<file path="config.mk">
export PLATFORM = ihp-sg13g2
export DESIGN_NAME = ddr2_cmd_sched_flat
export DESIGN_NICKNAME = d
export VERILOG_FILES = /design/src/rtl/ddr2_cmd_sched_pkg.sv /design/src/rtl/ddr2_cmd_sched_if.sv /design/src/rtl/ddr2_bank_tracker.sv /design/src/rtl/ddr2_cmd_sched.sv /design/src/flat_wrapper.sv
export SDC_FILE = /design/constraint.sdc
export NUM_CORES = 1
export LEC_CHECK = 0
export BUFFER_PORTS_ARGS = -buffer_cell sg13g2_buf_2
export CORE_MARGIN = 25
export CORE_UTILIZATION = 35
export DETAILED_ROUTE_END_ITERATION = 16
export GPL_ROUTABILITY_DRIVEN = 1
export GPL_TIMING_DRIVEN = 0
export HOLD_SLACK_MARGIN = 0.15
export PLACE_DENSITY_LB_ADDON = 0.3
export SLEW_MARGIN = 20
export SYNTH_ARGS = -nofsm -noshare
export SYNTH_HDL_FRONTEND = slang
export SYNTH_HIERARCHICAL = 1
export SYNTH_SLANG_ARGS = --single-unit
</file>
<file path="constraint.sdc">
create_clock -name clk -period 5.15 [get_ports clk]
set_input_delay 0.2575 -clock clk [delete_from_list [all_inputs] [get_ports clk]]
set_output_delay 0.2575 -clock clk [all_outputs]
set_load 0.005 [all_outputs]
</file>
<file path="src/rtl/ddr2_cmd_sched_pkg.sv">
// ddr2_sched_pkg: shared types and constants for the DDR2 open-page command
// scheduler. It holds the timing parameters in controller clock cycles, the
// request address field layout, the {ras_n,cas_n,we_n} command encodings,
// the packed command-bus struct and the FSM state enum.
package ddr2_sched_pkg;

  // Timing, in controller clock cycles.
  localparam int T_RCD  = 4;
  localparam int T_RP   = 4;
  localparam int T_RAS  = 12;
  localparam int T_RFC  = 51;
  localparam int T_REFI = 1560;

  // Request address layout: {rank[27], bank[26:24], row[23:10], col[9:0]}.
  localparam int ADDR_W    = 28;
  localparam int ROW_W     = 14;
  localparam int COL_W     = 10;
  localparam int BANK_W    = 3;
  localparam int IDX_W     = 4;
  localparam int NUM_BANKS = 16;
  localparam int COL_LSB   = 0;
  localparam int ROW_LSB   = 10;
  localparam int BANK_LSB  = 24;
  localparam int RANK_BIT  = 27;

  typedef logic [IDX_W-1:0] bank_idx_t;   // {rank, bank}
  typedef logic [ROW_W-1:0] row_t;

  // {ras_n, cas_n, we_n}
  typedef logic [2:0] cmd_t;
  localparam cmd_t CMD_NOP = 3'b111;
  localparam cmd_t CMD_ACT = 3'b011;
  localparam cmd_t CMD_RD  = 3'b101;
  localparam cmd_t CMD_WR  = 3'b100;
  localparam cmd_t CMD_PRE = 3'b010;
  localparam cmd_t CMD_REF = 3'b001;

  typedef struct packed {
    logic [1:0]        cs_n;
    cmd_t              cmd;
    logic [BANK_W-1:0] ba;
    logic [ROW_W-1:0]  addr;
  } cmd_bus_t;

  localparam cmd_bus_t BUS_DESELECT = {2'b11, CMD_NOP, 3'b000, 14'h0000};
  // PRE-ALL has A10 set and selects both ranks.
  localparam cmd_bus_t BUS_PREALL   = {2'b00, CMD_PRE, 3'b000, 14'h0400};
  localparam cmd_bus_t BUS_REF      = {2'b00, CMD_REF, 3'b000, 14'h0000};

  typedef enum logic [3:0] {
    IDLE, PRE_WAIT_RAS, PRE, TRP_WAIT, ACT, TRCD_WAIT, RW,
    REF_PREALL, REF_TRP, REF, REF_TRFC
  } state_e;

endpackage

</file>
<file path="src/rtl/ddr2_cmd_sched_if.sv">
// ddr2_cmd_sched_if: request handshake between the controller front end
// (master) and the command scheduler (slave).
//   req_valid  request present
//   req_ready  request accepted when valid & ready
//   req_we     1 = write, 0 = read
//   req_addr   {rank, bank, row, col}
interface ddr2_cmd_sched_if;
  logic                              req_valid;
  logic                              req_ready;
  logic                              req_we;
  logic [ddr2_sched_pkg::ADDR_W-1:0] req_addr;

  modport master (output req_valid, output req_we, output req_addr, input req_ready);
  modport slave  (input req_valid, input req_we, input req_addr, output req_ready);
endinterface

</file>
<file path="src/rtl/ddr2_bank_tracker.sv">
// ddr2_bank_tracker: open-row table and tRAS down-counters for all 16
// rank x bank pairs.
//   lookup_idx_i/lookup_row_i -> hit_o, closed_o, conflict_o, ras_ok_o
//   open_i(open_idx_i, open_row_i)  mark bank open, restart its tRAS counter
//   close_i(close_idx_i)            mark one bank closed
//   close_all_i                     mark every bank closed
//   all_ras_ok_o                    every tRAS counter has expired
module ddr2_bank_tracker
  import ddr2_sched_pkg::*;
(
  input  logic      clk,
  input  logic      rst,
  input  bank_idx_t lookup_idx_i,
  input  row_t      lookup_row_i,
  output logic      hit_o,
  output logic      closed_o,
  output logic      conflict_o,
  output logic      ras_ok_o,
  input  logic      open_i,
  input  bank_idx_t open_idx_i,
  input  row_t      open_row_i,
  input  logic      close_i,
  input  bank_idx_t close_idx_i,
  input  logic      close_all_i,
  output logic      all_ras_ok_o
);
  localparam int RAS_W = $clog2(T_RAS);

  logic [NUM_BANKS-1:0] open_vec;
  logic [NUM_BANKS-1:0] ras_zero;
  row_t                 row_arr [NUM_BANKS];

  for (genvar gi = 0; gi < NUM_BANKS; gi++) begin : g_bank
    logic             open_q;
    row_t             row_q;
    logic [RAS_W-1:0] ras_q;

    // open_i is strobed during the ACT cycle itself, so the counter is
    // loaded one short: it reads zero T_RAS-1 cycles after ACT and the
    // earliest PRE lands exactly T_RAS cycles after ACT.
    always_ff @(posedge clk) begin
      if (rst) begin
        open_q <= 1'b0;
        row_q  <= '0;
        ras_q  <= '0;
      end else if (open_i && open_idx_i == bank_idx_t'(gi)) begin
        open_q <= 1'b1;
        row_q  <= open_row_i;
        ras_q  <= RAS_W'(T_RAS - 2);
      end else begin
        if (close_all_i || (close_i && close_idx_i == bank_idx_t'(gi))) begin
          open_q <= 1'b0;
        end
        if (ras_q != '0) begin
          ras_q <= ras_q - 1'b1;
        end
      end
    end

    assign open_vec[gi] = open_q;
    assign row_arr[gi]  = row_q;
    assign ras_zero[gi] = (ras_q == '0);
  end

  assign closed_o     = ~open_vec[lookup_idx_i];
  assign hit_o        = open_vec[lookup_idx_i] & (row_arr[lookup_idx_i] == lookup_row_i);
  assign conflict_o   = open_vec[lookup_idx_i] & (row_arr[lookup_idx_i] != lookup_row_i);
  assign ras_ok_o     = ras_zero[lookup_idx_i];
  assign all_ras_ok_o = &ras_zero;
endmodule

</file>
<file path="src/rtl/ddr2_cmd_sched.sv">
// ddr2_cmd_sched: open-page DDR2 command scheduler. Accepts one read/write
// request at a time, issues PRE/ACT/RD/WR with tRP/tRCD/tRAS honoured, and
// inserts a PRE-ALL + REF sequence every T_REFI cycles.
//   clk, rst        controller clock, synchronous active-high reset
//   init_done       external init finished; scheduler inert while low
//   req             request handshake (slave side)
//   cs_n, ras_n, cas_n, we_n, ba, addr   registered SODIMM command pins
//   issue_valid/issue_we  pulse with each RD/WR and its direction
//   ref_busy        high from PRE-ALL through the end of tRFC
module ddr2_cmd_sched
  import ddr2_sched_pkg::*;
(
  input  logic                clk,
  input  logic                rst,
  input  logic                init_done,
  ddr2_cmd_sched_if.slave     req,
  output logic [1:0]          cs_n,
  output logic                ras_n,
  output logic                cas_n,
  output logic                we_n,
  output logic [BANK_W-1:0]   ba,
  output logic [ROW_W-1:0]    addr,
  output logic                issue_valid,
  output logic                issue_we,
  output logic                ref_busy
);
  localparam int WAIT_W = $clog2(T_RFC);
  localparam int REFI_W = $clog2(T_REFI);

  state_e              state_q;
  logic [ADDR_W-1:0]   req_addr_q;
  logic                req_we_q;
  logic [WAIT_W-1:0]   wait_q;
  logic [REFI_W-1:0]   ref_timer_q;
  logic                ref_pend_q;
  cmd_bus_t            bus_q;
  logic                issue_valid_q;
  logic                issue_we_q;
  logic                ref_busy_q;

  logic [ADDR_W-1:0]   cur_addr;
  logic                cur_we;
  bank_idx_t           cur_idx;
  row_t                cur_row;
  logic [1:0]          cur_cs_n;
  cmd_bus_t            act_bus, pre_bus, rw_bus;
  logic                lk_hit, lk_closed, lk_conflict, lk_ras_ok, all_ras_ok;
  logic                accept;

  // In IDLE the request is classified straight off the interface so a hit
  // can issue on the very next cycle; afterwards the captured copy is used.
  assign cur_addr = (state_q == IDLE) ? req.req_addr : req_addr_q;
  assign cur_we   = (state_q == IDLE) ? req.req_we   : req_we_q;
  assign cur_idx  = {cur_addr[RANK_BIT], cur_addr[BANK_LSB +: BANK_W]};
  assign cur_row  = cur_addr[ROW_LSB +: ROW_W];
  assign cur_cs_n = cur_addr[RANK_BIT] ? 2'b01 : 2'b10;

  assign act_bus = {cur_cs_n, CMD_ACT, cur_addr[BANK_LSB +: BANK_W], cur_row};
  assign pre_bus = {cur_cs_n, CMD_PRE, cur_addr[BANK_LSB +: BANK_W], 14'h0000};
  assign rw_bus  = {cur_cs_n, (cur_we ? CMD_WR : CMD_RD), cur_addr[BANK_LSB +: BANK_W],
                    4'b0000, cur_addr[COL_LSB +: COL_W]};

  assign req.req_ready = (state_q == IDLE) & init_done & ~ref_pend_q;
  assign accept        = req.req_valid & req.req_ready;

  // Table updates follow the registered state, i.e. they take effect at the
  // end of the cycle in which the command is on the pins.
  ddr2_bank_tracker u_tracker (
    .clk          (clk),
    .rst          (rst),
    .lookup_idx_i (cur_idx),
    .lookup_row_i (cur_row),
    .hit_o        (lk_hit),
    .closed_o     (lk_closed),
    .conflict_o   (lk_conflict),
    .ras_ok_o     (lk_ras_ok),
    .open_i       (state_q == ACT),
    .open_idx_i   (cur_idx),
    .open_row_i   (cur_row),
    .close_i      (state_q == PRE),
    .close_idx_i  (cur_idx),
    .close_all_i  (state_q == REF_PREALL),
    .all_ras_ok_o (all_ras_ok)
  );

  always_ff @(posedge clk) begin
    if (rst) begin
      state_q       <= IDLE;
      req_addr_q    <= '0;
      req_we_q      <= 1'b0;
      wait_q        <= '0;
      ref_timer_q   <= '0;
      ref_pend_q    <= 1'b0;
      bus_q         <= BUS_DESELECT;
      issue_valid_q <= 1'b0;
      issue_we_q    <= 1'b0;
      ref_busy_q    <= 1'b0;
    end else begin
      bus_q         <= BUS_DESELECT;
      issue_valid_q <= 1'b0;
      issue_we_q    <= 1'b0;

      if (!init_done) begin
        ref_timer_q <= '0;
      end else if (ref_timer_q == REFI_W'(T_REFI - 1)) begin
        ref_timer_q <= '0;
        ref_pend_q  <= 1'b1;
      end else begin
        ref_timer_q <= ref_timer_q + 1'b1;
      end

      case (state_q)
        IDLE: begin
          if (init_done && ref_pend_q) begin
            if (all_ras_ok) begin
              state_q    <= REF_PREALL;
              bus_q      <= BUS_PREALL;
              ref_busy_q <= 1'b1;
            end
          end else if (accept) begin
            req_addr_q <= req.req_addr;
            req_we_q   <= req.req_we;
            if (lk_hit) begin
              state_q       <= RW;
              bus_q         <= rw_bus;
              issue_valid_q <= 1'b1;
              issue_we_q    <= cur_we;
            end else if (lk_closed) begin
              state_q <= ACT;
              bus_q   <= act_bus;
            end else if (lk_conflict && !lk_ras_ok) begin
              state_q <= PRE_WAIT_RAS;
            end else begin
              state_q <= PRE;
              bus_q   <= pre_bus;
            end
          end
        end
        PRE_WAIT_RAS: begin
          if (lk_ras_ok) begin
            state_q <= PRE;
            bus_q   <= pre_bus;
          end
        end
        PRE: begin
          state_q <= TRP_WAIT;
          wait_q  <= WAIT_W'(T_RP - 2);
        end
        TRP_WAIT: begin
          if (wait_q == '0) begin
            state_q <= ACT;
            bus_q   <= act_bus;
          end else begin
            wait_q <= wait_q - 1'b1;
          end
        end
        ACT: begin
          state_q <= TRCD_WAIT;
          wait_q  <= WAIT_W'(T_RCD - 2);
        end
        TRCD_WAIT: begin
          if (wait_q == '0) begin
            state_q       <= RW;
            bus_q         <= rw_bus;
            issue_valid_q <= 1'b1;
            issue_we_q    <= cur_we;
          end else begin
            wait_q <= wait_q - 1'b1;
          end
        end
        RW: begin
          state_q <= IDLE;
        end
        REF_PREALL: begin
          state_q <= REF_TRP;
          wait_q  <= WAIT_W'(T_RP - 2);
        end
        REF_TRP: begin
          if (wait_q == '0) begin
            state_q    <= REF;
            bus_q      <= BUS_REF;
            ref_pend_q <= 1'b0;
          end else begin
            wait_q <= wait_q - 1'b1;
          end
        end
        REF: begin
          state_q <= REF_TRFC;
          wait_q  <= WAIT_W'(T_RFC - 2);
        end
        REF_TRFC: begin
          if (wait_q == '0) begin
            state_q    <= IDLE;
            ref_busy_q <= 1'b0;
          end else begin
            wait_q <= wait_q - 1'b1;
          end
        end
        default: state_q <= IDLE;
      endcase
    end
  end

  assign {cs_n, ras_n, cas_n, we_n, ba, addr} = bus_q;
  assign issue_valid = issue_valid_q;
  assign issue_we    = issue_we_q;
  assign ref_busy    = ref_busy_q;
endmodule

</file>
<file path="src/flat_wrapper.sv">
// flat-port wrapper written by rule: the top's interface ports become plain ports
module ddr2_cmd_sched_flat import ddr2_sched_pkg::*;
  (clk, rst, init_done, cs_n, ras_n, cas_n, we_n, ba, addr, issue_valid, issue_we, ref_busy, req_req_valid, req_req_we, req_req_addr, req_req_ready);
  ddr2_cmd_sched_if req_i ();
  input  logic clk;
  input  logic rst;
  input  logic init_done;
  output logic [1:0] cs_n;
  output logic ras_n;
  output logic cas_n;
  output logic we_n;
  output logic [BANK_W-1:0] ba;
  output logic [ROW_W-1:0] addr;
  output logic issue_valid;
  output logic issue_we;
  output logic ref_busy;
  input wire logic [$bits(req_i.req_valid)-1:0] req_req_valid;
  input wire logic [$bits(req_i.req_we)-1:0] req_req_we;
  input wire logic [$bits(req_i.req_addr)-1:0] req_req_addr;
  output wire logic [$bits(req_i.req_ready)-1:0] req_req_ready;
  assign req_i.req_valid = req_req_valid;
  assign req_i.req_we = req_req_we;
  assign req_i.req_addr = req_req_addr;
  assign req_req_ready = req_i.req_ready;
  ddr2_cmd_sched u_core (.clk(clk), .rst(rst), .init_done(init_done), .req(req_i), .cs_n(cs_n), .ras_n(ras_n), .cas_n(cas_n), .we_n(we_n), .ba(ba), .addr(addr), .issue_valid(issue_valid), .issue_we(issue_we), .ref_busy(ref_busy));
endmodule
</file>
<file path="ihp-sg13g2_excerpts/config.mk">
# Some lines of ihp-sg13g2/config.mk
# The design's config.mk overrides what is set with ?=.
export DONT_USE_CELLS += \
sg13g2_lgcp_1 \
sg13g2_sighold \
sg13g2_slgcp_1 \
sg13g2_dfrbp_2
export IO_PLACER_V ?= Metal2
export IO_PLACER_H ?= Metal3
export CORE_MARGIN ?= 17.5
export PLACE_DENSITY ?= 0.65
export MIN_ROUTING_LAYER    ?= Metal2
export MAX_ROUTING_LAYER    ?= Metal5
</file>
<file path="ihp-sg13g2_excerpts/tech.lef">
# Some lines of ihp-sg13g2/lef/sg13g2_tech.lef
LAYER Metal2
  TYPE ROUTING ;
  DIRECTION VERTICAL ;
  PITCH 0.48 ;
  WIDTH 0.20 ;
END Metal2
LAYER Metal3
  TYPE ROUTING ;
  DIRECTION HORIZONTAL ;
  PITCH 0.42 ;
  WIDTH 0.20 ;
END Metal3
LAYER Metal4
  TYPE ROUTING ;
  DIRECTION VERTICAL ;
  PITCH 0.48 ;
  WIDTH 0.20 ;
END Metal4
LAYER Metal5
  TYPE ROUTING ;
  DIRECTION HORIZONTAL ;
  PITCH 0.42 ;
  WIDTH 0.20 ;
END Metal5
# Some lines of ihp-sg13g2/lef/sg13g2_stdcell.lef
SITE CoreSite
  CLASS CORE ;
  SIZE 0.48 BY 3.78 ;
END CoreSite
</file>
<file path="ihp-sg13g2_excerpts/setRC.tcl">
# Some lines of ihp-sg13g2/setRC.tcl
# Resistance in kohm and capacitance in pF, per um of wire. Final timing uses extracted values instead.
set_layer_rc -layer Metal2 -resistance 2.53519E-03 -capacitance 1.69121E-04
set_layer_rc -layer Metal3 -resistance 1.54329E-03 -capacitance 1.82832E-04
set_layer_rc -layer Metal4 -resistance 6.31424E-04 -capacitance 1.66454E-04
set_layer_rc -layer Metal5 -resistance 6.84051E-04 -capacitance 8.57431E-05
set_wire_rc -signal -resistance 2.07259E-03 -capacitance 1.73072E-04
set_wire_rc -clock -resistance 2.48603E-03 -capacitance 1.44812E-04
</file>
<file path="ihp-sg13g2_excerpts/cells.lib">
/* An excerpt, not the whole library; the values are those that the flow read. It holds, for a
   selection of cell families, the type with the most total area after synthesis (run 1). Some cells
   of the worst setup path after synthesis (run 1) are included. Delay tables are given for some
   arcs of that path, cut to the rows and columns near its slews and loads. Of an arc's conditions,
   only those that set its delay on the path are kept. Further tables are examples, with their first
   few index points only. Other cells, attributes and tables are omitted. */
/* ihp-sg13g2/lib/sg13g2_stdcell_typ_1p20V_25C.lib */
library (sg13g2_stdcell_typ_1p20V_25C) {
  delay_model : table_lookup;
  capacitive_load_unit (1,pf);
  leakage_power_unit : "1pW";
  time_unit : "1ns";
  voltage_unit : "1V";
  nom_temperature : 25;
  nom_voltage : 1.2;
  operating_conditions (sg13g2_stdcell_typ_1p20V_25C) {
    process : 1;
    temperature : 25;
    voltage : 1.2;
  }
  power_lut_template (POWER_7x7ds1) {
    variable_1 : input_transition_time;
    variable_2 : total_output_net_capacitance;
  }
  lu_table_template (TIMING_DELAY_7x7ds1) {
    variable_1 : input_net_transition;
    variable_2 : total_output_net_capacitance;
  }
  power_lut_template (passive_POWER_7x1ds1) {
    variable_1 : input_transition_time;
  }
  cell (sg13g2_a21oi_1) {
    area : 9.072;
    cell_leakage_power : 114.477;
    pin (Y) {
      direction : "output";
      function : "!((A1*A2)+B1)";
      max_capacitance : 0.3;
    }
    pin (A1) {
      direction : "input";
      capacitance : 0.00301392;
      rise_capacitance : 0.00298592;
      fall_capacitance : 0.00304192;
    }
    pin (A2) {
      direction : "input";
      capacitance : 0.00304949;
      rise_capacitance : 0.00309582;
      fall_capacitance : 0.00300316;
    }
    pin (B1) {
      direction : "input";
      capacitance : 0.00287829;
      rise_capacitance : 0.0029488;
      fall_capacitance : 0.00280779;
    }
  }
  cell (sg13g2_a21oi_2) {
    area : 14.5152;
    pin (Y) {
      direction : "output";
      function : "!((A1*A2)+B1)";
      max_capacitance : 0.6;
      timing () {
        related_pin : "A2";
        timing_sense : negative_unate;
        timing_type : combinational;
        cell_rise (TIMING_DELAY_7x7ds1) {
          index_1 ("0.0966, 0.174");
          index_2 ("0.001, 0.0468");
          values ( \
            "0.0785486, 0.218856", \
            "0.0945351, 0.246691" \
          );
        }
      }
    }
    pin (A1) {
      direction : "input";
      capacitance : 0.00581304;
      rise_capacitance : 0.00575811;
      fall_capacitance : 0.00586796;
    }
    pin (A2) {
      direction : "input";
      capacitance : 0.00608028;
      rise_capacitance : 0.00617136;
      fall_capacitance : 0.0059892;
    }
    pin (B1) {
      direction : "input";
      capacitance : 0.00564011;
      rise_capacitance : 0.00578165;
      fall_capacitance : 0.00549856;
    }
  }
  cell (sg13g2_and2_1) {
    area : 9.072;
    pin (X) {
      direction : "output";
      function : "(A*B)";
      max_capacitance : 0.3;
      timing () {
        related_pin : "A";
        timing_sense : positive_unate;
        timing_type : combinational;
        cell_rise (TIMING_DELAY_7x7ds1) {
          index_1 ("0.0186, 0.0966");
          index_2 ("0.001, 0.0234");
          values ( \
            "0.0662975, 0.135082", \
            "0.0984872, 0.168245" \
          );
        }
      }
    }
    pin (A) {
      direction : "input";
      capacitance : 0.00254256;
      rise_capacitance : 0.00254437;
      fall_capacitance : 0.00254074;
    }
    pin (B) {
      direction : "input";
      capacitance : 0.00253612;
      rise_capacitance : 0.0025895;
      fall_capacitance : 0.00248274;
    }
  }
  cell (sg13g2_buf_8) {
    area : 23.5872;
    pin (X) {
      direction : "output";
      function : "A";
      max_capacitance : 2.4;
      timing () {
        related_pin : "A";
        timing_sense : positive_unate;
        timing_type : combinational;
        cell_rise (TIMING_DELAY_7x7ds1) {
          index_1 ("0.0966, 0.174, 0.3294");
          index_2 ("0.001, 0.1872");
          values ( \
            "0.0936785, 0.167695", \
            "0.118276, 0.194256", \
            "0.153844, 0.234287" \
          );
        }
      }
    }
    pin (A) {
      direction : "input";
      capacitance : 0.00856578;
      rise_capacitance : 0.00870885;
      fall_capacitance : 0.00842272;
    }
  }
  cell (sg13g2_dfrbpq_1) {
    area : 48.9888;
    cell_leakage_power : 510.516;
    pin (Q) {
      direction : "output";
      function : "IQ";
      max_capacitance : 0.3;
      timing () {
        related_pin : "CLK";
        timing_sense : non_unate;
        timing_type : rising_edge;
        cell_fall (TIMING_DELAY_7x7ds1) {
          index_1 ("0.0186, 0.0966, 0.174");
          index_2 ("0.001, 0.0234, 0.039");
          values ( \
            "0.154285, 0.209118, 0.243731", \
            "0.191894, 0.246853, 0.281603", \
            "0.217177, 0.272107, 0.306819" \
          );
        }
      }
    }
    pin (CLK) {
      direction : "input";
      capacitance : 0.00276968;
      rise_capacitance : 0.00296935;
      fall_capacitance : 0.00253673;
      internal_power () {
        rise_power (passive_POWER_7x1ds1) {
          index_1 ("0.0186, 0.0966, 0.174");
          values ( \
            "0.0110468, 0.0106605, 0.0106869" \
          );
        }
      }
    }
    pin (D) {
      direction : "input";
      capacitance : 0.00141962;
      rise_capacitance : 0.00140953;
      fall_capacitance : 0.00142972;
    }
    pin (RESET_B) {
      direction : "input";
      capacitance : 0.00508666;
      rise_capacitance : 0.00509659;
      fall_capacitance : 0.00507838;
    }
    ff (IQ,IQN) {
      clear : "RESET_B'";
      clocked_on : "CLK";
      next_state : "D";
    }
  }
  cell (sg13g2_mux2_1) {
    area : 18.144;
    pin (X) {
      direction : "output";
      function : "(!S*A0)+(S*A1)";
      max_capacitance : 0.3;
      timing () {
        related_pin : "S";
        timing_sense : positive_unate;
        timing_type : combinational;
        when : "(!A0 * A1)";
        cell_rise (TIMING_DELAY_7x7ds1) {
          index_1 ("0.0186, 0.0966");
          index_2 ("0.0234, 0.039, 0.0648, 0.108");
          values ( \
            "0.150152, 0.193838, 0.265669, 0.385407", \
            "0.183284, 0.227079, 0.298858, 0.418772" \
          );
        }
      }
    }
    pin (A0) {
      direction : "input";
      capacitance : 0.00278055;
      rise_capacitance : 0.00282301;
      fall_capacitance : 0.00273808;
    }
    pin (A1) {
      direction : "input";
      capacitance : 0.00288461;
      rise_capacitance : 0.0029269;
      fall_capacitance : 0.00284232;
    }
    pin (S) {
      direction : "input";
      capacitance : 0.00505031;
      rise_capacitance : 0.00509659;
      fall_capacitance : 0.00500403;
    }
  }
  cell (sg13g2_nand2_1) {
    area : 7.2576;
    cell_leakage_power : 81.2456;
    pin (Y) {
      direction : "output";
      function : "!(A*B)";
      max_capacitance : 0.3;
      internal_power () {
        related_pin : "B";
        rise_power (POWER_7x7ds1) {
          index_1 ("0.0186, 0.0966");
          index_2 ("0.001, 0.0234, 0.039");
          values ( \
            "0.00191815, 0.00206323, 0.00203896", \
            "0.00176814, 0.00192937, 0.00193448" \
          );
        }
      }
    }
    pin (A) {
      direction : "input";
      capacitance : 0.00288593;
      rise_capacitance : 0.00292764;
      fall_capacitance : 0.00284422;
    }
    pin (B) {
      direction : "input";
      capacitance : 0.00297812;
      rise_capacitance : 0.00309603;
      fall_capacitance : 0.0028602;
    }
  }
  cell (sg13g2_nand4_1) {
    area : 10.8864;
    pin (Y) {
      direction : "output";
      function : "!(A*B*C*D)";
      max_capacitance : 0.3;
      timing () {
        related_pin : "B";
        timing_sense : negative_unate;
        timing_type : combinational;
        cell_fall (TIMING_DELAY_7x7ds1) {
          index_1 ("0.0186, 0.0966");
          index_2 ("0.001, 0.0234, 0.039");
          values ( \
            "0.0712232, 0.249198, 0.371532", \
            "0.0971045, 0.281225, 0.404159" \
          );
        }
      }
    }
    pin (A) {
      direction : "input";
      capacitance : 0.00287103;
      rise_capacitance : 0.00290247;
      fall_capacitance : 0.00283958;
    }
    pin (B) {
      direction : "input";
      capacitance : 0.00301034;
      rise_capacitance : 0.00310698;
      fall_capacitance : 0.00291369;
    }
    pin (C) {
      direction : "input";
      capacitance : 0.00302907;
      rise_capacitance : 0.00313842;
      fall_capacitance : 0.00291972;
    }
    pin (D) {
      direction : "input";
      capacitance : 0.00299934;
      rise_capacitance : 0.00312127;
      fall_capacitance : 0.00287742;
    }
  }
  cell (sg13g2_nor4_2) {
    area : 21.7728;
    pin (Y) {
      direction : "output";
      function : "!(A+B+C+D)";
      max_capacitance : 0.6;
      timing () {
        related_pin : "B";
        timing_sense : negative_unate;
        timing_type : combinational;
        cell_rise (TIMING_DELAY_7x7ds1) {
          index_1 ("0.0186, 0.0966, 0.174");
          index_2 ("0.001, 0.0468");
          values ( \
            "0.106402, 0.381209", \
            "0.131772, 0.407908", \
            "0.148284, 0.429142" \
          );
        }
      }
    }
    pin (A) {
      direction : "input";
      capacitance : 0.00575888;
      rise_capacitance : 0.00569235;
      fall_capacitance : 0.0058254;
    }
    pin (B) {
      direction : "input";
      capacitance : 0.00571716;
      rise_capacitance : 0.00569981;
      fall_capacitance : 0.0057345;
    }
    pin (C) {
      direction : "input";
      capacitance : 0.00567206;
      rise_capacitance : 0.00570015;
      fall_capacitance : 0.00564397;
    }
    pin (D) {
      direction : "input";
      capacitance : 0.00553397;
      rise_capacitance : 0.00571868;
      fall_capacitance : 0.00534926;
    }
  }
}
</file>
## Word-level counts from Yosys, hierarchy flattened

Cells that the tools add are included.

| word-level totals | value |
|---|---|
| register bits | 380 |
| bits of input ports | 33 |
| output and inout port bits | 26 |
| logic and storage cells | 405 |

| cells by class | value |
|---|---|
| add/sub/neg operators | 18 |
| order comparisons | 2 |
| eq/ne operators | 37 |
| muxes and demuxes | 118 |
| bitwise operators | 9 |
| reduce and logical (&&, ||, !) cells | 144 |

Operators by type and width:

| kind | number |
|---|---|
| $mux W22 | 10 |
| $mux W4 | 42 |
| $pmux W22 S5 | 1 |
| $logic_not A4 Y1 | 18 |
| $reduce_bool A2 Y1 | 33 |
| $reduce_bool A4 Y1 | 16 |
| $sub A4 B1 Y4 const B | 16 |
| $bmux W14 S4 | 1 |
| $mux W1 | 51 |
| $eq A4 B4 Y1 const B | 11 |
| $pmux W4 S10 | 1 |
| $logic_and A1 B1 Y1 | 34 |
| $reduce_or A2 Y1 | 16 |
| $eq A4 B3 Y1 const B | 7 |
| $mux W14 | 2 |
| $mux W28 | 1 |
| $pmux W6 S3 | 1 |
| $eq A4 B2 Y1 const B | 4 |
| $logic_or A1 B1 Y1 | 16 |
| $reduce_and A16 Y1 | 1 |
| $eq A14 B14 Y1 | 1 |
| $ne A14 B14 Y1 | 1 |
| $ne A2 B1 Y1 const B | 6 |
| $add A11 B1 Y11 const B | 1 |
| other kinds (23) | 37 |

## Longest topological paths before layout

Gate-level depths: netlist (run 1).

| logic depth | value |
|---|---|
| depth after elaboration | 15 |
| mapped depth | 19 |
| depth with buffers taken out | 14 |

## By module

The synthesis (run 1) kept the hierarchy.

By module, submodules not included:

| module | instances | cells an instance | area an instance (um^2) | seq. area each (um^2) |
|---|---|---|---|---|
| ddr2_bank_tracker | 1 | 1540 | 27727.7 | 14892.6 |
| ddr2_cmd_sched | 1 | 485 | 7823.5 | 3723.1 |

## Worst setup path after synthesis (run 1)

No wires, ideal clock.

| timing | value |
|---|---|
| kind | register to register |
| from | reg u_core.state_q[1] |
| to | reg u_core.issue_we_q (netlist: u_core/issue_we) |
| library setup time | 0.116 ns |
| arrival | 2.599 ns |
| required time | 5.034 ns |
| slack | 2.435 ns |
| stages on the path, launching flop included | 18 |
| path buffers | 6 |
| clock period less this slack | 2.715 ns |
| path through | dfrbpq_1 buf_8 nor4_2 buf_8 buf_2 mux2_1 buf_16 buf_4 mux4_1 mux4_1 xor2_1 nor3_1 and4_1 and2_1 nand4_1 a21oi_2 buf_8 and2_1 |

| between the ends | value |
|---|---|
| word-level cells in the longest chain between the ends | 12 |
| elaborated cells between the ends (all ways) | 20 |
| classes of those cells | 2 x eq/ne; 12 x mux; 5 x bitwise; 1 x reduce/logical |

Ends and longest elaborated chain:

| what | line | text |
|---|---|---|
| from (decl) | ddr2_cmd_sched.sv:30 | `state_e state_q;` |
| from (signal assigned) | ddr2_cmd_sched.sv:88 | `state_q <= IDLE;` |
| from (signal assigned) | ddr2_cmd_sched.sv:116 | `state_q <= REF_PREALL;` |
| from (signal assigned) | ddr2_cmd_sched.sv:124 | `state_q <= RW;` |
| $logic_not A4 Y1 * | ddr2_cmd_sched.sv:52 | `assign cur_addr = (state_q == IDLE) ? req.req_addr : req_addr_q;` |
| $mux W28 * | ddr2_cmd_sched.sv:52 |  |
| net u_core.cur_addr[24] | ddr2_cmd_sched.sv:41 | `logic [ADDR_W-1:0] cur_addr;` |
| $not A4 Y5 (not written as such) | ddr2_bank_tracker.sv:66 | `assign hit_o = open_vec[lookup_idx_i] & (row_arr[lookup_idx_i] == lookup_row_i);` |
| $bmux W14 S4 | ddr2_bank_tracker.sv:66 |  |
| $mux W14 (not written as such) (2 in a row) | ddr2_bank_tracker.sv:66 |  |
| $eq A14 B14 Y1 | ddr2_bank_tracker.sv:66 |  |
| $and A1 B1 Y1 * | ddr2_bank_tracker.sv:66 |  |
| net u_core.lk_hit | ddr2_cmd_sched.sv:47 | `logic lk_hit, lk_closed, lk_conflict, lk_ras_ok, all_ras_ok;` |
| $mux W1 * | ddr2_cmd_sched.sv:123 | `if (lk_hit) begin` |
| $mux W1 * | ddr2_cmd_sched.sv:120 | `end else if (accept) begin` |
| $mux W1 * | ddr2_cmd_sched.sv:114 | `if (init_done && ref_pend_q) begin` |
| $pmux W1 S2 * | ddr2_cmd_sched.sv:112 | `case (state_q)` |
| to (signal assigned) | ddr2_cmd_sched.sv:127 | `issue_we_q <= cur_we;` |
| to (signal assigned) | ddr2_cmd_sched.sv:166 | `issue_we_q <= cur_we;` |
| to (decl) | ddr2_cmd_sched.sv:38 | `logic issue_we_q;` |

Mark *: on every way through the listed nets, which the timed path passes. The rest lies on a longest branch. The select of a mux whose other input is x is not followed.
A chain may end at the register's enable or synchronous reset.

## Worst setup path after layout (run 1)

| timing | value |
|---|---|
| from | reg u_core.state_q[2] |
| to | reg u_core.bus_q (netlist bit u_core/addr[6]) |

| between the ends | value |
|---|---|
| word-level cells in the longest chain between the ends | 12 |
| elaborated cells between the ends (all ways) | 24 |
| classes of those cells | 5 x eq/ne; 13 x mux; 5 x bitwise; 1 x reduce/logical |

Ends and longest elaborated chain:

| what | line | text |
|---|---|---|
| $logic_not A4 Y1 * | ddr2_cmd_sched.sv:52 |  |
| $mux W28 * | ddr2_cmd_sched.sv:52 |  |
| net u_core.cur_addr[26] | ddr2_cmd_sched.sv:41 |  |
| $not A4 Y5 (not written as such) | ddr2_bank_tracker.sv:66 |  |
| $bmux W14 S4 | ddr2_bank_tracker.sv:66 |  |
| $mux W14 (not written as such) (2 in a row) | ddr2_bank_tracker.sv:66 |  |
| $eq A14 B14 Y1 | ddr2_bank_tracker.sv:66 |  |
| $and A1 B1 Y1 * | ddr2_bank_tracker.sv:66 |  |
| net u_core.lk_hit | ddr2_cmd_sched.sv:47 |  |
| $mux W22 * | ddr2_cmd_sched.sv:123 |  |
| $mux W22 * | ddr2_cmd_sched.sv:120 |  |
| $mux W22 * | ddr2_cmd_sched.sv:114 |  |
| $pmux W22 S5 * | ddr2_cmd_sched.sv:112 |  |
| to (signal assigned) | ddr2_cmd_sched.sv:125 | `bus_q <= rw_bus;` |
| to (signal assigned) | ddr2_cmd_sched.sv:130 | `bus_q <= act_bus;` |
| to (signal assigned) | ddr2_cmd_sched.sv:135 | `bus_q <= pre_bus;` |
| to (decl) | ddr2_cmd_sched.sv:36 | `cmd_bus_t bus_q;` |

Marks and branches as above.

## The excerpt's cells in the synthesized netlist (run 1)

Cells by type:

| cell type | number | area of all instances (um^2) |
|---|---|---|
| dfrbpq_1 | 380 | 18615.7 |
| nand2_1 | 561 | 4071.5 |
| a21oi_1 | 333 | 3021.0 |
| mux2_1 | 56 | 1016.1 |
| buf_8 | 13 | 306.6 |
| and2_1 | 18 | 163.3 |
| nand4_1 | 14 | 152.4 |
| nor4_2 | 2 | 43.5 |
| a21oi_2 | 1 | 14.5 |
| types not in the excerpt (30) | 647 | 8146.4 |
| total | 2025 | 35551.1 |

## Cell delays on the worst setup path before layout (run 1)

No wires, ideal clock.

| launch | value |
|---|---|
| kind | register to register |
| clock arrival at the launching flip-flop | 0.0000 ns |

Arc by arc:

| cell type | pins | transitions | slew at the input (ns) | output load (pF) | cell delay (ns) |
|---|---|---|---|---|---|
| dfrbpq_1 | CLK -> Q | rise -> fall | 0.0000 | 0.0084 | 0.1635 |
| buf_8 | A -> X | fall -> fall | 0.0358 | 0.0279 | 0.0807 |
| nor4_2 | B -> Y | fall -> rise | 0.0265 | 0.0144 | 0.1893 |
| buf_8 | A -> X | rise -> rise | 0.1811 | 0.0370 | 0.1346 |
| buf_2 | A -> X | rise -> rise | 0.0389 | 0.0420 | 0.1288 |
| mux2_1 | S -> X | rise -> rise | 0.0949 | 0.0430 | 0.2375 |
| buf_16 | A -> X | rise -> rise | 0.1846 | 0.0695 | 0.1347 |
| buf_4 | A -> X | rise -> rise | 0.0384 | 0.0726 | 0.1401 |
| mux4_1 | S0 -> X | rise -> fall | 0.0873 | 0.0028 | 0.2362 |
| mux4_1 | A3 -> X | fall -> fall | 0.0380 | 0.0050 | 0.1939 |
| xor2_1 | B -> X | fall -> fall | 0.0448 | 0.0030 | 0.0971 |
| nor3_1 | A -> Y | fall -> rise | 0.0438 | 0.0026 | 0.0988 |
| and4_1 | D -> X | rise -> rise | 0.0755 | 0.0056 | 0.1771 |
| and2_1 | B -> X | rise -> rise | 0.0491 | 0.0120 | 0.1170 |
| nand4_1 | B -> Y | rise -> fall | 0.0618 | 0.0088 | 0.1491 |
| a21oi_2 | A2 -> Y | fall -> rise | 0.1360 | 0.0146 | 0.1300 |
| buf_8 | A -> X | rise -> rise | 0.0985 | 0.0494 | 0.1135 |
| and2_1 | A -> X | rise -> rise | 0.0409 | 0.0014 | 0.0768 |

| end of the path | value |
|---|---|
| arrival | 2.5988 ns |
| required time | 5.0340 ns |
| slack | 2.4353 ns |

==> reports/qor.txt, run 1 <==
CP peak stage delay = 0.27 ns
Worst-case reg-to-reg path depth = 26
Post-synth top area share = 0.524
Final slew viol count = 0
Die width = 369 microns
Total Die Area = 136000 sq um
Crit path launch type = register
Initial antenna violation count = 0
Sequential fraction of the synthesis area = 0.524
DP HPWL = 74900 microns
Row cnt = 83
Crit path time final = 4.78 ns
Worst clock skew = 0.0104 ns
Core Box Area = 99800 sq um
Global Route Usage Sum = 0.0908
GP Congestion = 0.515
Routed wl Metal3 = 42500 microns
Pre-CTS setup slack = -0.497 ns
Slew headroom = 0.716
Die height = 369 microns
Data arrival, critical path = 4.95 ns
Hold Crit Class = in -> reg
Largest net degree at the start of global routing = 9
CTS Sinks = 380
Outcome = complete, no violations
IO Count = 59
Clk Latency, worst-skew pair = 0.29 ns
Hold path depth = 3
CTS Root Cell = buf_16
Final hold viol count = 0
Multiplexer area fraction after synthesis = 0.101
# setup viols final = 0
Port bufs = 56
Metal4 WL post-DR = 6250 microns
# DRC = 0
Cts bufs inserted = 57
Post-synth cell types = 39
Cell Area, Placed = 39700 sq um
Pint = 7.25 mW
Well-Tap Cells = 0
WL final = 96500 microns
Gate count of the mapped netlist = 2025
Drt pass-1 iters = 5
Vias in the first global route = 16500
Reg power frac = 0.474
Cell taking the most area after synthesis = dfrbpq_1
Measured slew at the worst slew-check pin = 0.713 ns
Maximum VDD drop = 7620 uV
# nets final = 2706
RSZ-0062 raised after global routing = no
Fmax = 209 MHz
Power Density = 226 nW/um^2
Antenna-violating nets left = 0
Initial Util = 0.356
Critical Path RT = 5.32 ns
Cell area after synthesis = 35600 sq um
Xor and xnor area share after synthesis = 0.0167
WL Metal2 = 47600 microns
Compound-Gate Fraction of Synth Area = 0.106
#FFs+latches synth = 380
Net Sw Frac = 0.249
Avg WL per Cell = 36.1 microns
Ys Warns = 5
DR iter-0 viols = 1288
Switching power = 2.41 mW
Syn_area_per_cell = 17.6 sq um
Design Power = 9.66 mW
Top cell by count, worst path = buf_8
Area contributors post-synth = dfrbpq_1 (52%), nand2_1 (11%), a21oi_1 (8.5%), mux4_1 (7.3%), mux2_1 (2.9%)
Share of cells above drive strength 1 = 0.0726
Largest family of logic cells by synthesized area = simple AND/OR/NAND/NOR gates
Max Fanout on Critical Path = 8
Crit path capture type = register
Clock Power Share = 0.260
CTS tree = built
Period utilization = 0.928
First-pass GRT wire length = 138000 microns
Clock tree buffer depth = 3
CTS H-tree depth = 3
Slack of the critical path = 0.371 ns
Routed vias/inst = 6.33
Max-fanout violation count = 0
Lkg Pwr = 3780 nW
Post-synthesis simple-gate area fraction = 0.200
Combinational share of power = 0.266
N_diodes = 0
Via count = 16900
Maxcap violations = 0
Highest Signal Layer = Metal5
Worst hold slack = 0.204 ns
GR Overflow Total = 0
Final Cell Area = 42800 sq um
Slowest CP cell = mux2_1
Clock transition at path regs = 0.02 ns
CP Class = reg -> reg
Synth-to-layout area growth = 20.4%
[registers in the layout, indices dropped and copies added, names as in the netlist, 3 cells and up]
| name | cells |
|---|---|
| u_core/u_tracker/g_bank.row_q | 224 |
| u_core/u_tracker/g_bank.ras_q | 64 |
| u_core/req_addr_q | 28 |
| u_core/u_tracker/g_bank.open_q | 16 |
| u_core/addr | 14 |
| u_core/ref_timer_q | 11 |
| u_core/wait_q | 6 |
| u_core/state_q | 4 |
| u_core/ba | 3 |
[per-stage QoR]
step	TNS [ns]	util	cells
floorplan	0	-	2403
global placement	0	0.389	2459
detailed placement	-6.26	0.398	2584
CTS	0	0.428	2670
global route	0	0.429	2672
finish	0	0.429	2672
[layer usage]
layer	track usage	vias to the layer above
Metal1	-	8224
Metal2	0.220	8065
Metal3	0.143	616
Metal4	0.00764	22
Metal5	0	-
[area by class of cell]
type / instances / area (sq um)
plain buffers: 172 / 1740
fillers: 5965 / 57000
repair buffers: 211 / 1900
clock buffers: 57 / 2590
tie cells: 380 / 2760
multi-input cells: 1455 / 15100
flip-flops and latches: 380 / 18600
inverters: 16 / 92.5
clock inverters: 1 / 10.9
[worst max-delay path: cells and delay by family, from the launching register on]
family,cells,cell delay [ns]
buffers and inverters,14,2.28
AND/OR/NAND/NOR,7,1.15
multiplexers,2,0.46
AO/OA/AOI/OAI,2,0.38
XOR/XNOR,1,0.19
flip-flops,1,0.18
[path summary, 6_finish.rpt]
path         slack (ns)                                    to                            startpoint
max                0.37                        u_core/addr[6]                     u_core/state_q[2]
min                0.20                 u_core/req_addr_q[25]                      req_req_addr[25]
max reg2reg        0.37                        u_core/addr[6]                     u_core/state_q[2]
min reg2reg        0.29  u_core/u_tracker/g_bank[14].ras_q[0]  u_core/u_tracker/g_bank[14].ras_q[0]
[placed cells by master, fill, tap and decap left out, types with 15 or more instances in the layout]
| cell type | n |
|---|---|
| a21oi_1 | 333 |
| and2_1 | 18 |
| buf_1 | 239 |
| buf_16 | 61 |
| buf_2 | 87 |
| dfrbpq_1 | 380 |
| dlygate4sd3_1 | 28 |
| inv_1 | 15 |
| mux2_1 | 54 |
| mux4_1 | 68 |
| nand2_1 | 561 |
| nand2b_1 | 29 |
| nand3_1 | 24 |
| nor2_1 | 53 |
| nor2b_1 | 66 |
| nor3_1 | 43 |
| nor4_1 | 34 |
| o21ai_1 | 51 |
| tiehi | 380 |
| xnor2_1 | 21 |
| xor2_1 | 20 |
[cell usage after synthesis]
cell type,number
or4_1,1
a21oi_1,333
nor4_1,34
nand3_1,24
or2_1,11
buf_4,12
tiehi,2
nor3_1,43
and3_1,3
nand2b_1,29
nand3b_1,5
a22oi_1,6
buf_2,22
a21oi_2,1
buf_8,13
o21ai_1,51
inv_1,15
and2_1,18
xnor2_1,21
mux4_1,68
dfrbpq_1,380
inv_4,1
a221oi_1,10
and4_1,4
or3_1,2
nor3_2,1
nor2b_1,66
a21o_1,5
nand2_1,561
nor4_2,2
nand2_2,11
mux2_1,56
nand4_1,14
nor2b_2,1
buf_16,4
nor2_1,53
buf_1,121
nor2_2,1
xor2_1,20
[cells by family after synthesis]
kind of cell	after synthesis
buf+inv	188
compound gates	406
mux	124
xor+xnor	41
other cells	2
flops	380
simple gates	884
[timing repair]
| action | CTS | global route |
|---|---|---|
| resized for setup | 5 | 6 |
| setup buffers | 0 | 2 |
| endpoints found under the setup margin | 26 | 9 |
| hold endpoints to repair | 28 | 0 |
| hold buffers | 28 | 0 |
[power by group through the flow]
stage          registers [mW]  logic (mW)  clock network [mW]
2_1_floorplan            4.57        1.76                   0
3_3_place_gp             4.60        2.33                   0
3_5_place_dp             4.61        2.51                   0
4_1_cts                  4.58        2.53                2.52
5_1_grt                  4.61        2.73                2.62
6_report                 4.58        2.57                2.51
Note: power is estimated with default switching activity, not from simulation.
==> inputs of run 2 (changes only) <==
CORE_MARGIN = unset   (was 25)
GPL_TIMING_DRIVEN = 1   (was 0)
==> run 2 against run 1 <==
Register-to-register slack improved by 0.68 ns. Total power shrank 4.0%. Final area fell by 2.6%. Utilization fell by 1.1 points. Clock power is essentially flat. Non-clock buffer count fell by 84. Die area decreased by 8.0%. Cell count shrank 3.1%. Critical endpoint is now u_core/addr[1]. Largest cell class unchanged.
==> reports/qor.txt, run 2 (synthesized netlist as in run 1, its figures left out) <==
Power Density = 222 nW/um^2 (-1.5%)
Synth-to-layout area growth = 17.3%
Sequential cell area = 18600 sq um (unchanged)
Largest net degree at the start of global routing = 9 (unchanged)
Via count = 15600 (-8.1%)
Hold Crit Class = reg -> reg
WL Metal2 = 37900 microns (-20%)
DR iter-0 viols = 897 (-30%)
Period utilization = 0.796 (-0.132)
Crit path time final = 4.10 ns (-0.679 ns)
CTS H-tree depth = 3 (unchanged)
Core Box Area = 99800 sq um (unchanged)
Most frequent cells in the layout = nand2_1 (561), dfrbpq_1 (380), tiehi (380), a21oi_1 (333), buf_1 (209)
Data arrival, critical path = 4.26 ns (-0.69 ns)
Worst path cell trace = nor4_2 -> buf_1 -> mux2_1 -> buf_1 -> buf_1 -> mux4_1 -> mux2_1 -> xor2_1 -> or4_1 -> a221oi_1 -> and4_1 -> and2_1 -> nand4_1 -> a21oi_2 -> buf_1 -> nand2_1 -> nand2_1
CP Buf/Inv Count = 4 (-10)
Filler cells = 6047 (+1.4%)
Vias in the first global route = 16000 (-3.3%)
Maxcap violations = 0 (unchanged)
Leading cell type in the layout, fill and taps excluded = nand2_1
Cts hold-fix bufs = 30 (+7.1%)
GR Overflow Total = 0 (unchanged)
Well-Tap Cells = 0 (unchanged)
CP peak stage delay = 0.38 ns (+0.11 ns)
Cts bufs inserted = 57 (unchanged)
Slowest CP cell = mux2_1
Die height = 354 microns (-4.1%)
Cell Area, Placed = 38600 sq um (-2.8%)
Initial Util = 0.356 (unchanged)
# setup viols final = 0 (unchanged)
Clk Latency, worst-skew pair = 0.28 ns (about the same)
Clock transition at path regs = 0.03 ns (about the same)
DP HPWL = 57600 microns (-23%)
GP Congestion = 0.496 (-3.8%)
Clock tree buffer depth = 3 (unchanged)
Measured slew at the worst slew-check pin = 0.587 ns (-0.125 ns)
Post-CTS Resized = 0 (-5)
IO Count = 59 (unchanged)
Antenna-violating nets left = 0 (unchanged)
Top cell by count, worst path = buf_1
Max reg flops = 224 (unchanged)
Worst clock skew = 0.00525 ns (-0.00514 ns)
Max-fanout violation count = 0 (unchanged)
N_diodes = 0 (unchanged)
Drt pass-1 iters = 6 (+1)
Final slew viol count = 0 (unchanged)
Max Fanout on Critical Path = 8 (unchanged)
CTS Root Cell = buf_16
Total Die Area = 125000 sq um (-8.0%)
Outcome = complete, no violations
CTS tree = built
Fmax = 244 MHz (+17%)
Initial antenna violation count = 0 (unchanged)
Share of cells above drive strength 1 = 0.0526 (-0.0201)
CP Class = reg -> reg
First-pass GRT wire length = 114000 microns (-17%)
CTS Sinks = 380 (unchanged)
Top delay family on crit path = simple AND/OR/NAND/NOR gates
Maximum VDD drop = 5800 uV (-24%)
Port bufs = 58 (+3.6%)
Post-CTS setup buffer count = 0 (unchanged)
Critical Path RT = 5.31 ns (about the same)
Area of the multi-input gates = 15100 sq um (about the same)
Lkg Pwr = 3820 nW (+1.1%)
Routed vias/inst = 6.01 (-5.1%)
Final hold viol count = 0 (unchanged)
Avg WL per Cell = 29.0 microns (-20%)
# DRC = 0 (unchanged)
WL final = 74900 microns (-22%)
# nets final = 2622 (-3.1%)
RSZ-0062 raised after global routing = no
Final Cell Area = 41700 sq um (-2.6%)
Routed wl Metal3 = 35100 microns (-17%)
Highest Signal Layer = Metal5
Post-route setup TNS = 0 ns (unchanged)
Biggest regs = u_core/u_tracker/g_bank.row_q: 224 flops, u_core/u_tracker/g_bank.ras_q: 64 flops, u_core/req_addr_q: 28 flops
Largest Register = u_core/u_tracker/g_bank.row_q
Row cnt = 83 (unchanged)
Global Route Usage Sum = 0.0767 (-0.0141)
Metal4 WL post-DR = 1880 microns (-70%)
Crit path capture type = register
Crit path launch type = register
Die width = 354 microns (-4.1%)
Slew headroom = 0.766 (+0.0499)
run 2: area by class of cell:
| type | instances | share of cell area |
|---|---|---|
| clock inverter | 1 | 0.000261 |
| multi-input combinational | 1455 | 0.362 |
| clock buffer | 57 | 0.0620 |
| inverter | 16 | 0.00222 |
| sequential | 380 | 0.446 |
| tie | 380 | 0.0661 |
| timing repair buffer | 299 | 0.0612 |
run 2: routing by layer:
metal | vias up | track usage
Metal1 | 8042 | -
Metal2 | 7226 | 0.181
Metal3 | 292 | 0.129
Metal4 | 2 | 0.00165
Metal5 | - | 0
run 2: worst paths after layout:
kind	start	end	slack, ns	cells past startpoint
hold reg to reg	u_core/u_tracker/g_bank[1].ras_q[0]	u_core/u_tracker/g_bank[1].ras_q[0]	0.29	1
setup reg to reg	u_core/state_q[3]	u_core/addr[1]	1.05	17
hold / removal	u_core/u_tracker/g_bank[1].ras_q[0]	u_core/u_tracker/g_bank[1].ras_q[0]	0.29	1
setup / recovery	u_core/state_q[3]	u_core/addr[1]	1.05	17
run 2: worst register-to-register path: cells and delay by family (launching register included):
family          cells  stage delay, ns
flops               1            0.23
xor+xnor            1            0.10
compound gates      2            0.41
buf+inv             4            1.14
simple gates        7            1.30
mux                 3            0.81
run 2: where the power goes:
| part | internal [mW] | switching, mW |
|---|---|---|
| sequential | 4.44 | 0.144 |
| combinational | 1.04 | 1.16 |
| clock | 1.61 | 0.872 |
run 2: stage by stage:
| stage | std cells | hold slack [ns] | power (mW) | util | setup slack [ns] |
|---|---|---|---|---|---|
| detailed placement | 2500 | 0.279 | 6.79 | 0.387 | 1.09 |
| floorplan | 2403 | 0.266 | 6.33 | - | 2.44 |
| global route | 2588 | 0.263 | 9.62 | 0.418 | 0.784 |
| finish | 2588 | 0.290 | 9.27 | 0.418 | 1.05 |
| CTS | 2588 | 0.238 | 9.29 | 0.418 | 1.05 |
| global placement | 2500 | 0.284 | 6.74 | 0.387 | 1.11 |
